## config.mk

```make
export PLATFORM = ihp-sg13g2
export DESIGN_NAME = n64_frame_assembler
export DESIGN_NICKNAME = d
export VERILOG_FILES = /design/src/rtl/n64_frame_assembler.sv
export SDC_FILE = /design/constraint.sdc
export NUM_CORES = 1
export LEC_CHECK = 0
export BUFFER_PORTS_ARGS = -buffer_cell sg13g2_buf_2
export CORE_MARGIN = 35
export CORE_UTILIZATION = 30
export CTS_BUF_LIST = sg13g2_buf_16
export DETAILED_ROUTE_END_ITERATION = 10
export PLACE_DENSITY = 0.45
export RECOVER_POWER = 25
export SYNTH_ARGS = -nofsm -noshare
export SYNTH_HDL_FRONTEND = slang
export SYNTH_SLANG_ARGS = --single-unit
```

## constraint.sdc

```tcl
create_clock -name clk -period 5.5 [get_ports clk]
set_clock_uncertainty 0.05 [all_clocks]
set_input_delay 1.1 -clock clk [delete_from_list [all_inputs] [get_ports clk]]
set_output_delay 1.1 -clock clk [all_outputs]
set_load 0.02 [all_outputs]
```

## src/rtl/n64_frame_assembler.sv

```systemverilog
// N64 controller response assembler: turns decoded data-line symbols into a FRAME_BITS word,
// checks the stop bit and aborts on inter-symbol timeout. Optional error counter: N64_ERR_CNT_EN.
module n64_frame_assembler #(
  parameter int FRAME_BITS     = 32,
  parameter int TIMEOUT_CYCLES = 200
) (
  input  logic                  clk,
  input  logic                  Reset,
  input  logic                  Enable,
  input  logic [1:0]            Sym_In,
  output logic [FRAME_BITS-1:0] Frame_Data,
  output logic                  Frame_Valid,
  output logic                  Frame_Err,
  output logic                  Busy,
  output logic [1:0]            Dbg_State
`ifdef N64_ERR_CNT_EN
  ,
  output logic [7:0]            Err_Count
`endif
);

  localparam int CW = $clog2(FRAME_BITS + 1);
  localparam int TW = $clog2(TIMEOUT_CYCLES + 1);

  typedef enum logic [1:0] {
    S_IDLE    = 2'd0,
    S_COLLECT = 2'd1,
    S_STOP    = 2'd2
  } state_t;

  state_t                state_q, state_d;
  logic [FRAME_BITS-1:0] shift_q, shift_d;
  logic [FRAME_BITS-1:0] data_q, data_d;
  logic [CW-1:0]         cnt_q, cnt_d;
  logic [TW-1:0]         tmo_q, tmo_d;
  logic [1:0]            sym_prev_q, sym_prev_d;
  logic                  valid_q, valid_d;
  logic                  err_q, err_d;
  logic                  sym_ok, accept, sym_bit;

  // Handshake: a symbol is taken on the edge where a valid code follows a quiet (00) cycle;
  // holding a code or switching 01<->10 directly never produces a second acceptance.
  assign sym_ok     = (Sym_In == 2'b01) || (Sym_In == 2'b10);
  assign accept     = Enable && sym_ok && (sym_prev_q == 2'b00);
  assign sym_bit    = (Sym_In == 2'b01);
  assign sym_prev_d = (Sym_In == 2'b11) ? 2'b00 : Sym_In;

  always_comb begin
    state_d = state_q;
    shift_d = shift_q;
    cnt_d   = cnt_q;
    tmo_d   = tmo_q;
    data_d  = data_q;
    valid_d = 1'b0;
    err_d   = 1'b0;
    if (!Enable) begin
      state_d = S_IDLE;
      shift_d = '0;
      cnt_d   = '0;
      tmo_d   = '0;
    end else begin
      case (state_q)
        S_IDLE: begin
          if (accept) begin
            shift_d = {{(FRAME_BITS-1){1'b0}}, sym_bit};
            cnt_d   = CW'(1);
            tmo_d   = '0;
            state_d = S_COLLECT;
          end
        end
        S_COLLECT: begin
          if (accept) begin
            shift_d = {shift_q[FRAME_BITS-2:0], sym_bit};
            cnt_d   = cnt_q + CW'(1);
            tmo_d   = '0;
            if (cnt_d == CW'(FRAME_BITS)) state_d = S_STOP;
          end
        end
        S_STOP: begin
          if (accept) begin
            if (sym_bit) begin
              data_d  = shift_q;
              valid_d = 1'b1;
            end else begin
              err_d = 1'b1;
            end
            state_d = S_IDLE;
            shift_d = '0;
            cnt_d   = '0;
            tmo_d   = '0;
          end
        end
        default: state_d = S_IDLE;
      endcase
      // An accepted symbol in the would-be timeout cycle takes priority over the abort.
      if ((state_q != S_IDLE) && !accept) begin
        if (tmo_q == TW'(TIMEOUT_CYCLES - 1)) begin
          err_d   = 1'b1;
          state_d = S_IDLE;
          shift_d = '0;
          cnt_d   = '0;
          tmo_d   = '0;
        end else begin
          tmo_d = tmo_q + TW'(1);
        end
      end
    end
  end

  always_ff @(posedge clk or posedge Reset) begin
    if (Reset) begin
      state_q    <= S_IDLE;
      shift_q    <= '0;
      data_q     <= '0;
      cnt_q      <= '0;
      tmo_q      <= '0;
      sym_prev_q <= 2'b00;
      valid_q    <= 1'b0;
      err_q      <= 1'b0;
    end else begin
      state_q    <= state_d;
      shift_q    <= shift_d;
      data_q     <= data_d;
      cnt_q      <= cnt_d;
      tmo_q      <= tmo_d;
      sym_prev_q <= sym_prev_d;
      valid_q    <= valid_d;
      err_q      <= err_d;
    end
  end

`ifdef N64_ERR_CNT_EN
  logic [7:0] err_cnt_q, err_cnt_d;

  always_comb begin
    err_cnt_d = err_cnt_q;
    if (err_d && (err_cnt_q != 8'hFF)) err_cnt_d = err_cnt_q + 8'd1;
  end

  always_ff @(posedge clk or posedge Reset) begin
    if (Reset) err_cnt_q <= 8'd0;
    else       err_cnt_q <= err_cnt_d;
  end

  assign Err_Count = err_cnt_q;
`endif

  assign Frame_Data  = data_q;
  assign Frame_Valid = valid_q;
  assign Frame_Err   = err_q;
  assign Busy        = (state_q != S_IDLE);
  assign Dbg_State   = state_q;

endmodule

```

## ihp-sg13g2_excerpts/config.mk

```make
# Some lines of ihp-sg13g2/config.mk
# A value set with ?= is a default, which the design's own settings replace.
export DONT_USE_CELLS += \
sg13g2_lgcp_1 \
sg13g2_sighold \
sg13g2_slgcp_1 \
sg13g2_dfrbp_2
export IO_PLACER_V ?= Metal2
export IO_PLACER_H ?= Metal3
export MIN_ROUTING_LAYER    ?= Metal2
export MAX_ROUTING_LAYER    ?= Metal5
```

## ihp-sg13g2_excerpts/tech.lef

```lef
# Some lines of ihp-sg13g2/lef/sg13g2_tech.lef
LAYER Metal2
  TYPE ROUTING ;
  DIRECTION VERTICAL ;
  PITCH 0.48 ;
  WIDTH 0.20 ;
END Metal2
LAYER Metal3
  TYPE ROUTING ;
  DIRECTION HORIZONTAL ;
  PITCH 0.42 ;
  WIDTH 0.20 ;
END Metal3
LAYER Metal4
  TYPE ROUTING ;
  DIRECTION VERTICAL ;
  PITCH 0.48 ;
  WIDTH 0.20 ;
END Metal4
LAYER Metal5
  TYPE ROUTING ;
  DIRECTION HORIZONTAL ;
  PITCH 0.42 ;
  WIDTH 0.20 ;
END Metal5
# Some lines of ihp-sg13g2/lef/sg13g2_stdcell.lef
SITE CoreSite
  CLASS CORE ;
  SIZE 0.48 BY 3.78 ;
END CoreSite
```

## ihp-sg13g2_excerpts/setRC.tcl

```tcl
# Some lines of ihp-sg13g2/setRC.tcl
# Resistance in kohm and capacitance in pF, per um of wire. Final timing uses extracted values instead.
set_layer_rc -layer Metal2 -resistance 2.53519E-03 -capacitance 1.69121E-04
set_layer_rc -layer Metal3 -resistance 1.54329E-03 -capacitance 1.82832E-04
set_layer_rc -layer Metal4 -resistance 6.31424E-04 -capacitance 1.66454E-04
set_layer_rc -layer Metal5 -resistance 6.84051E-04 -capacitance 8.57431E-05
set_wire_rc -signal -resistance 2.07259E-03 -capacitance 1.73072E-04
set_wire_rc -clock -resistance 2.48603E-03 -capacitance 1.44812E-04
```

## ihp-sg13g2_excerpts/cells.lib

```liberty
/* Parts of the Liberty data used for synthesis and timing (excerpt, values as in the source). It
   holds, for a selection of cell families, the type with the most total area after synthesis. It
   also covers part of the worst setup path after layout. Some of that path's arcs have their delay
   table, with only the index points near the path's slews and loads. Of an arc's conditions, only
   those that set its delay on the path are kept. Further tables are examples, with their first few
   index points only. Everything else is left out. */
/* ihp-sg13g2/lib/sg13g2_stdcell_typ_1p20V_25C.lib */
library (sg13g2_stdcell_typ_1p20V_25C) {
  delay_model : table_lookup;
  capacitive_load_unit (1,pf);
  leakage_power_unit : "1pW";
  time_unit : "1ns";
  voltage_unit : "1V";
  nom_temperature : 25;
  nom_voltage : 1.2;
  operating_conditions (sg13g2_stdcell_typ_1p20V_25C) {
    process : 1;
    temperature : 25;
    voltage : 1.2;
  }
  power_lut_template (POWER_7x7ds1) {
    variable_1 : input_transition_time;
    variable_2 : total_output_net_capacitance;
  }
  lu_table_template (TIMING_DELAY_7x7ds1) {
    variable_1 : input_net_transition;
    variable_2 : total_output_net_capacitance;
  }
  power_lut_template (passive_POWER_7x1ds1) {
    variable_1 : input_transition_time;
  }
  cell (sg13g2_a22oi_1) {
    area : 10.8486;
    cell_leakage_power : 138.865;
    pin (Y) {
      direction : "output";
      function : "!((A1*A2)+(B1*B2))";
      max_capacitance : 0.3;
    }
    pin (A1) {
      direction : "input";
      capacitance : 0.00310361;
    }
    pin (A2) {
      direction : "input";
      capacitance : 0.00309569;
    }
    pin (B1) {
      direction : "input";
      capacitance : 0.00303787;
    }
    pin (B2) {
      direction : "input";
      capacitance : 0.00301539;
    }
  }
  cell (sg13g2_buf_1) {
    area : 7.2576;
    pin (X) {
      direction : "output";
      function : "A";
      max_capacitance : 0.3;
      timing () {
        related_pin : "A";
        timing_sense : positive_unate;
        timing_type : combinational;
        cell_rise (TIMING_DELAY_7x7ds1) {
          index_1 ("0.0186, 0.0966");
          index_2 ("0.001, 0.0234, 0.039");
          values ( \
            "0.0497009, 0.115315, 0.158891", \
            "0.0829743, 0.149228, 0.192875" \
          );
        }
      }
    }
    pin (A) {
      direction : "input";
      capacitance : 0.00226339;
    }
  }
  cell (sg13g2_dfrbpq_1) {
    area : 48.9888;
    cell_leakage_power : 510.516;
    pin (Q) {
      direction : "output";
      function : "IQ";
      max_capacitance : 0.3;
    }
    pin (CLK) {
      direction : "input";
      capacitance : 0.00276968;
      internal_power () {
        rise_power (passive_POWER_7x1ds1) {
          index_1 ("0.0186, 0.0966, 0.174");
          values ( \
            "0.0110468, 0.0106605, 0.0106869" \
          );
        }
      }
    }
    pin (D) {
      direction : "input";
      capacitance : 0.00141962;
    }
    pin (RESET_B) {
      direction : "input";
      capacitance : 0.00508666;
    }
    ff (IQ,IQN) {
      clear : "RESET_B'";
      clocked_on : "CLK";
      next_state : "D";
    }
  }
  cell (sg13g2_mux2_1) {
    area : 18.144;
    cell_leakage_power : 246.339;
    pin (X) {
      direction : "output";
      function : "(!S*A0)+(S*A1)";
      max_capacitance : 0.3;
      timing () {
        related_pin : "S";
        timing_sense : negative_unate;
        timing_type : combinational;
        when : "(A0 * !A1)";
        cell_rise (TIMING_DELAY_7x7ds1) {
          index_1 ("0.0186, 0.0966, 0.174");
          index_2 ("0.001, 0.0234");
          values ( \
            "0.115562, 0.184804", \
            "0.148863, 0.218209", \
            "0.169573, 0.238893" \
          );
        }
      }
      internal_power () {
        related_pin : "S";
        rise_power (POWER_7x7ds1) {
          index_1 ("0.0186, 0.0966");
          index_2 ("0.001, 0.0234, 0.039");
          values ( \
            "0.00907677, 0.00945737, 0.00948487", \
            "0.00898543, 0.00934673, 0.00940513" \
          );
        }
      }
    }
    pin (A0) {
      direction : "input";
      capacitance : 0.00278055;
    }
    pin (A1) {
      direction : "input";
      capacitance : 0.00288461;
    }
    pin (S) {
      direction : "input";
      capacitance : 0.00505031;
    }
  }
  cell (sg13g2_nand4_1) {
    area : 10.8864;
    pin (Y) {
      direction : "output";
      function : "!(A*B*C*D)";
      max_capacitance : 0.3;
      timing () {
        related_pin : "C";
        timing_sense : negative_unate;
        timing_type : combinational;
        cell_fall (TIMING_DELAY_7x7ds1) {
          index_1 ("0.0966, 0.174, 0.3294");
          index_2 ("0.0234, 0.039, 0.0648, 0.108");
          values ( \
            "0.287102, 0.410026, 0.612881, 0.951772", \
            "0.31317, 0.436788, 0.639716, 0.978718", \
            "0.359991, 0.487556, 0.692292, 1.03187" \
          );
        }
      }
    }
    pin (A) {
      direction : "input";
      capacitance : 0.00287103;
    }
    pin (B) {
      direction : "input";
      capacitance : 0.00301034;
    }
    pin (C) {
      direction : "input";
      capacitance : 0.00302907;
    }
    pin (D) {
      direction : "input";
      capacitance : 0.00299934;
    }
  }
  cell (sg13g2_nor2b_1) {
    area : 9.072;
    pin (Y) {
      direction : "output";
      function : "!(A+!B_N)";
      max_capacitance : 0.3;
      timing () {
        related_pin : "B_N";
        timing_sense : positive_unate;
        timing_type : combinational;
        cell_rise (TIMING_DELAY_7x7ds1) {
          index_1 ("0.0186, 0.0966");
          index_2 ("0.001, 0.0234");
          values ( \
            "0.0718906, 0.203199", \
            "0.105429, 0.236985" \
          );
        }
      }
    }
    pin (A) {
      direction : "input";
      capacitance : 0.00292348;
    }
    pin (B_N) {
      direction : "input";
      capacitance : 0.00226593;
    }
  }
}
```

Word level (Yosys, flattened, before mapping)
Cells that the tools add are included. Widths: inputs -> output; s select.

Register bits: 84. Input bits: 5. Output and inout port bits: 37.

Add/sub/neg operators: 2. Equal/unequal tests: 9. Muxes and demuxes: 38. Reduce and logical (&&, ||, !) cells: 11.

Operators by type and width (count): $mux 32 (6); $pmux 32 s3 (1); $mux 8 (5); $mux 6 (6); $pmux 6 s3 (1); $mux 2 (8); $mux 1 (10); $add 8x1->8 const B (1); $eq 8x8->1 const B (1); $add 6x1->6 const B (1); $eq 2x2->1 const B (3); $eq 6x6->1 const B (1); $pmux 2 s3 (1); $eq 2x1->1 const B (2); $logic_not 2->1 (2); $reduce_and 4->1 (1); $logic_and 1x1->1 (3); $ne 3x1->1 const B (1); $ne 3x2->1 const B (1); $reduce_or 3->1 (1); $reduce_and 2->1 (1); $reduce_bool 2->1 (1); $logic_not 1->1 (1); $logic_or 1x1->1 (1).

Longest topological paths before layout
Depth after elaboration: 9. Gate-level depth with buffers: 8.

Least setup slack after synthesis
OpenSTA, ideal clock, no wires.

Path type: input -> register. Start point: input Sym_In[1]. End point: register shift_q[1]. Arrival: 1.840 ns. Required time: 5.330 ns. Slack: 3.490 ns. Cell stages on the path: 7. Path buffers: 2. Cells stage by stage: xor2_1 -> nand3_1 -> buf_4 -> nor3_2 -> buf_8 -> a22oi_1 -> nor2_2.

Longest elaborated chain between the ends: 9. Elaborated cells between the ends (all ways): 14.

Ends and longest elaborated chain: from (decl) (line 10) `input logic [1:0] Sym_In,`; $eq 2x1->1 / $eq 2x2->1 (equally long branches) (line 43) `assign sym_ok = (Sym_In == 2'b01) || (Sym_In == 2'b10);`; $logic_or 1x1->1 * (line 43); $logic_and 1x1->1 * (2 in a row) (line 44) `assign accept = Enable && sym_ok && (sym_prev_q == 2'b00);`; $mux 32, on equally long branches (line 80, 64, 72); $pmux 32 s3 (line 62) `case (state_q)`; $mux 32 (line 97) `if (tmo_q == TW'(TIMEOUT_CYCLES - 1)) begin`; $mux 32 * (line 96) `if ((state_q != S_IDLE) && !accept) begin`; $mux 32 * (line 56) `if (!Enable) begin`; net shift_d[1] (line 32) `logic [FRAME_BITS-1:0] shift_q, shift_d;`; to (signal assigned) (line 122) `shift_q <= shift_d;`; to (decl) (line 32).

Mark *: on every way through the listed nets, which the timed path passes. The rest lies on a longest branch. A chain may end at the register's enable or synchronous reset.

Worst setup path after layout
Start point: input Sym_In[0]. End point: register data_q[22] (netlist: Frame_Data[22]).

Longest elaborated chain between the ends: 5. Elaborated cells between the ends (all ways): 6.

Ends and longest elaborated chain: $eq 2x1->1 / $eq 2x2->1 (equally long branches) (line 43, 45); $logic_or 1x1->1 (line 43); $logic_and 1x1->1 (2 in a row) (line 44); $reduce_and 4->1 (no line) *; to (signal assigned) (line 123) `data_q <= data_d;`; to (decl) (line 33) `logic [FRAME_BITS-1:0] data_q, data_d;`.

Every way passes the cells marked *; elsewhere a longest branch is shown, timed or not.

Cells and area after synthesis, for the excerpt's cell types
Cells by type: dfrbpq_1 (count 84, area of all instances 4115.1 um^2); mux2_1 (count 33, area of all instances 598.8 um^2); a22oi_1 (count 35, area of all instances 379.7 um^2); nand4_1 (count 6, area of all instances 65.3 um^2); nor2b_1 (count 6, area of all instances 54.4 um^2); buf_1 (count 2, area of all instances 14.5 um^2); types not in the excerpt (25) (count 144, area of all instances 1397.1 um^2); total (count 310, area of all instances 6624.9 um^2).

Cell delays on the worst setup path of the routed design
With extracted wires. A load is pins plus wire; the timer also models wire resistance, so a delay can differ from the table's value at that load.

Path type: input -> register. Arrival at the input port: 1.1000 ns.

Arc by arc: buf_1 (arc A -> X, edges rise -> rise, wire delay to the input 0.0001 ns, input slew 0.0002 ns, fanout 5, load 0.0201 pF, cell delay 0.0976 ns); nor2b_1 (arc B_N -> Y, edges rise -> rise, wire delay to the input 0.0002 ns, input slew 0.0889 ns, fanout 3, load 0.0138 pF, cell delay 0.1771 ns); nand4_1 (arc C -> Y, edges rise -> fall, wire delay to the input 0.0002 ns, input slew 0.1338 ns, fanout 8, load 0.0496 pF, cell delay 0.5051 ns); buf_1 (arc A -> X, edges fall -> fall, wire delay to the input 0.0011 ns, input slew 0.5562 ns, fanout 7, load 0.0440 pF, cell delay 0.2714 ns); buf_1 (arc A -> X, edges fall -> fall, wire delay to the input 0.0008 ns, input slew 0.1447 ns, fanout 8, load 0.0491 pF, cell delay 0.2124 ns); mux2_1 (arc S -> X, edges fall -> rise, wire delay to the input 0.0005 ns, input slew 0.1568 ns, fanout 1, load 0.0044 pF, cell delay 0.1754 ns).

Arrival: 2.5420 ns. Required time: 5.5416 ns. Slack: 2.9996 ns.

==> results.json <==
{
  "outcome": "complete, but fails checks",
  "violations": "max-fanout violations",
  "powerDensity_mw_per_mm2": 196,
  "period_share": 0.455,
  "holdBufCountCts": 0,
  "worstMarginPinSlew_ps": 556,
  "slew_headroom": 0.778,
  "crit_type": "in -> reg",
  "pre_cts_slack_ps": 2770,
  "syn-mean-instance-area_sq_um": 21.4,
  "synth_ff_type": "dfrbpq_1",
  "drt.antenna.violating_nets": 0,
  "crit_slowest_cell": "nand4_1",
  "syn_inst": 310,
  "syn2layout_area_growth_pct": 16.9,
  "cts_root_buf": "buf_16",
  "core-area_sq_mm": 0.0213,
  "yosysTopAreaCellShare": 0.621,
  "drv_cap": 0,
  "ir_drop_mv": 2.71,
  "rsz0062_at_grt": "false",
  "yosysWarnings": 1,
  "synth.distinct_cells": 31,
  "cts_inserted_buffers": 17,
  "p_sw_mw": 0.222,
  "track_usage": 0.0328,
  "combinationalPowerShare": 0.023,
  "die_w_microns": 219,
  "critical_path.max_fanout": 8,
  "row_count": 38,
  "ff2ff_path_depth": 6,
  "startpoint": "Sym_In[0]",
  "cp.arrival_ps": 2540,
  "totalWireLength_microns": 11400,
  "cp_top_family": "simple AND/OR/NAND/NOR gates",
  "drive_gt1_frac": 0.0812,
  "io_buffers": 41,
  "wl_per_cell_microns": 28.8,
  "hp-class": "reg -> reg",
  "switching_share": 0.146,
  "grt_pass1_wl_microns": 18100,
  "p_leak_nw": 883,
  "worst_ep_required_time_ps": 5540,
  "cts_setup_buffers": 0,
  "whs_ps": 259,
  "antenna_found_initial": 0,
  "n_antenna_cell": 0,
  "gp_congestion": 0.477,
  "yosys-top-cells-count": "84 x dfrbpq_1, 43 x nor2_1, 35 x a22oi_1, 33 x mux2_1, 12 x nand2_1",
  "ys_ff_latch": 84,
  "synth_area_leaders": "dfrbpq_1 62%, mux2_1 9.0%, a22oi_1 5.7%",
  "hold_viol_final": 0,
  "pwr-share-clk": 0.427,
  "critPathMaxStageDelay_ps": 510,
  "finalSetupTns_ps": 0,
  "tap_cells": 0,
  "hold_end": "shift_q[0]",
  "worst_slack_ps": 3000,
  "post-route-min-period_ps": 2500,
  "via_count": 2491,
  "first_iter_violations": 80,
  "regToRegStartpoint": "Dbg_State[1]",
  "ys_seq_area_frac": 0.621,
  "reg2reg_slack_ps": 3770,
  "cell_internal_pwr_mw": 1.29,
  "min_path_cells": 2,
  "dp_hpwl_microns": 8690,
  "ctsResizeCount": 0,
  "crit_chain": "buf_1, nor2b_1, nand4_1, buf_1, buf_1, mux2_1",
  "cts_tree": "built",
  "maxSlewViolCount": 0,
  "drtPass1Iterations": 4,
  "grt_max_degree": 17,
  "path_buf_inv": 3,
  "cp_common_cell": "buf_1",
  "die_area_sq_mm": 0.0478,
  "yosys.area.top_type": "dfrbpq_1",
  "final_nets": 389,
  "drv_fanout": 1,
  "setup_viol": 0,
  "fmax_ghz": 0.400,
  "cts_buffer_depth": 2,
  "clk_pin_slew_ps": 20,
  "cts_sinks": 84,
  "route.detailed.drc": 0,
  "r2r-end": "Frame_Data[22]",
  "syn_nets": 315,
  "vias_per_cell": 6.32,
  "grt_overflow_total": 0,
  "crit_path_end_kind": "register",
  "p_seq_frac": 0.550,
  "netlist_area_sq_mm": 0.00663,
  "hp-start": "shift_q[0]",
  "clk_latency_ps": 210,
  "fp.dieH_microns": 219,
  "start_kind": "primary input",
  "grt_pass1_vias": 2694,
  "fin_util": 0.363,
  "yosysMostFrequentCell": "dfrbpq_1",
  "h-tree-depth": 4,
  "pin_count": 42,
  "start_util": 0.311
}
cells by family (layout without fill, tap and decap cells):
logic type,Yosys count,in the layout,synth area share
simple gates,102,102,0.135
mux,33,33,0.0904
xor+xnor,4,4,0.00876
compound gates,61,61,0.0976
flops,84,84,0.621
buf+inv,26,110,0.0468
final cells by class:
type                            count  area, sq um
Clock inverter                     12         65.3
Timing Repair Buffer               75          559
Fill cell                        1366        13600
Clock buffer                       17          771
Inverter                            6         32.7
Sequential cell                    84         4120
Multi-Input combinational cell    200         2200
stage by stage:
step | area, sq um | power [mW] | instances
finish | 7740 | 1.52 | 394
global route | 7740 | 1.55 | 394
CTS | 7800 | 1.53 | 394
detailed placement | 6970 | 0.876 | 365
global placement | 6970 | 0.876 | 365
floorplan | 6630 | 0.868 | 310
worst max path at each step:
stage	to	slack, ps	cells past startpoint
detailed placement	Frame_Data[22]	2770	6
floorplan	Dbg_State[0]	2690	1
finish	Frame_Data[22]	3000	6
global route	Frame_Data[22]	2820	6
CTS	Frame_Data[22]	3000	6
global placement	Frame_Data[22]	2820	7
routing by layer:
metal	vias to the layer above	GRT usage	wire length (microns)
Metal1	1336	-	-
Metal2	1142	0.0779	6050
Metal3	13	0.0553	5270
Metal4	0	0	41
Metal5	-	0	0
worst reg2reg max path, stage by stage (launching register included):
cell,delay [ps]
dfrbpq_1,220
inv_1,130
nor2_1,80
nand4_1,480
buf_1,270
buf_1,210
mux2_1,180
placed cells by master (no fill, tap or decap), drive strengths merged:
master	netlist	layout
a21o	7	7
a21oi	11	11
a221oi	1	1
a22oi	35	35
and2	2	2
and3	2	2
and4	2	2
buf	20	92
dfrbpq	84	84
inv	6	18
mux2	33	33
nand2	14	14
nand2b	5	5
nand3	8	8
nand4	6	6
nor2	46	46
nor2b	6	6
nor3	3	3
nor4	6	6
o21ai	7	7
or2	1	1
or3	1	1
xnor2	2	2
xor2	2	2
state kept, by name, indices dropped and copies added (netlist names):
signal / count
shift_q: 32
tmo_q: 8
sym_prev_q: 2
Frame_Valid: 1
cnt_q: 6
Frame_Err: 1
Frame_Data: 32
Dbg_State: 2
power groups by stage:
stage	Clock, mW	Combinational [mW]	Sequential [mW]
floorplan	0	0.0267	0.842
global placement	0	0.0360	0.840
detailed placement	0	0.0358	0.840
CTS	0.661	0.0360	0.833
global route	0.682	0.0394	0.833
finish	0.647	0.0348	0.833
(Power assumes the default switching activity.)
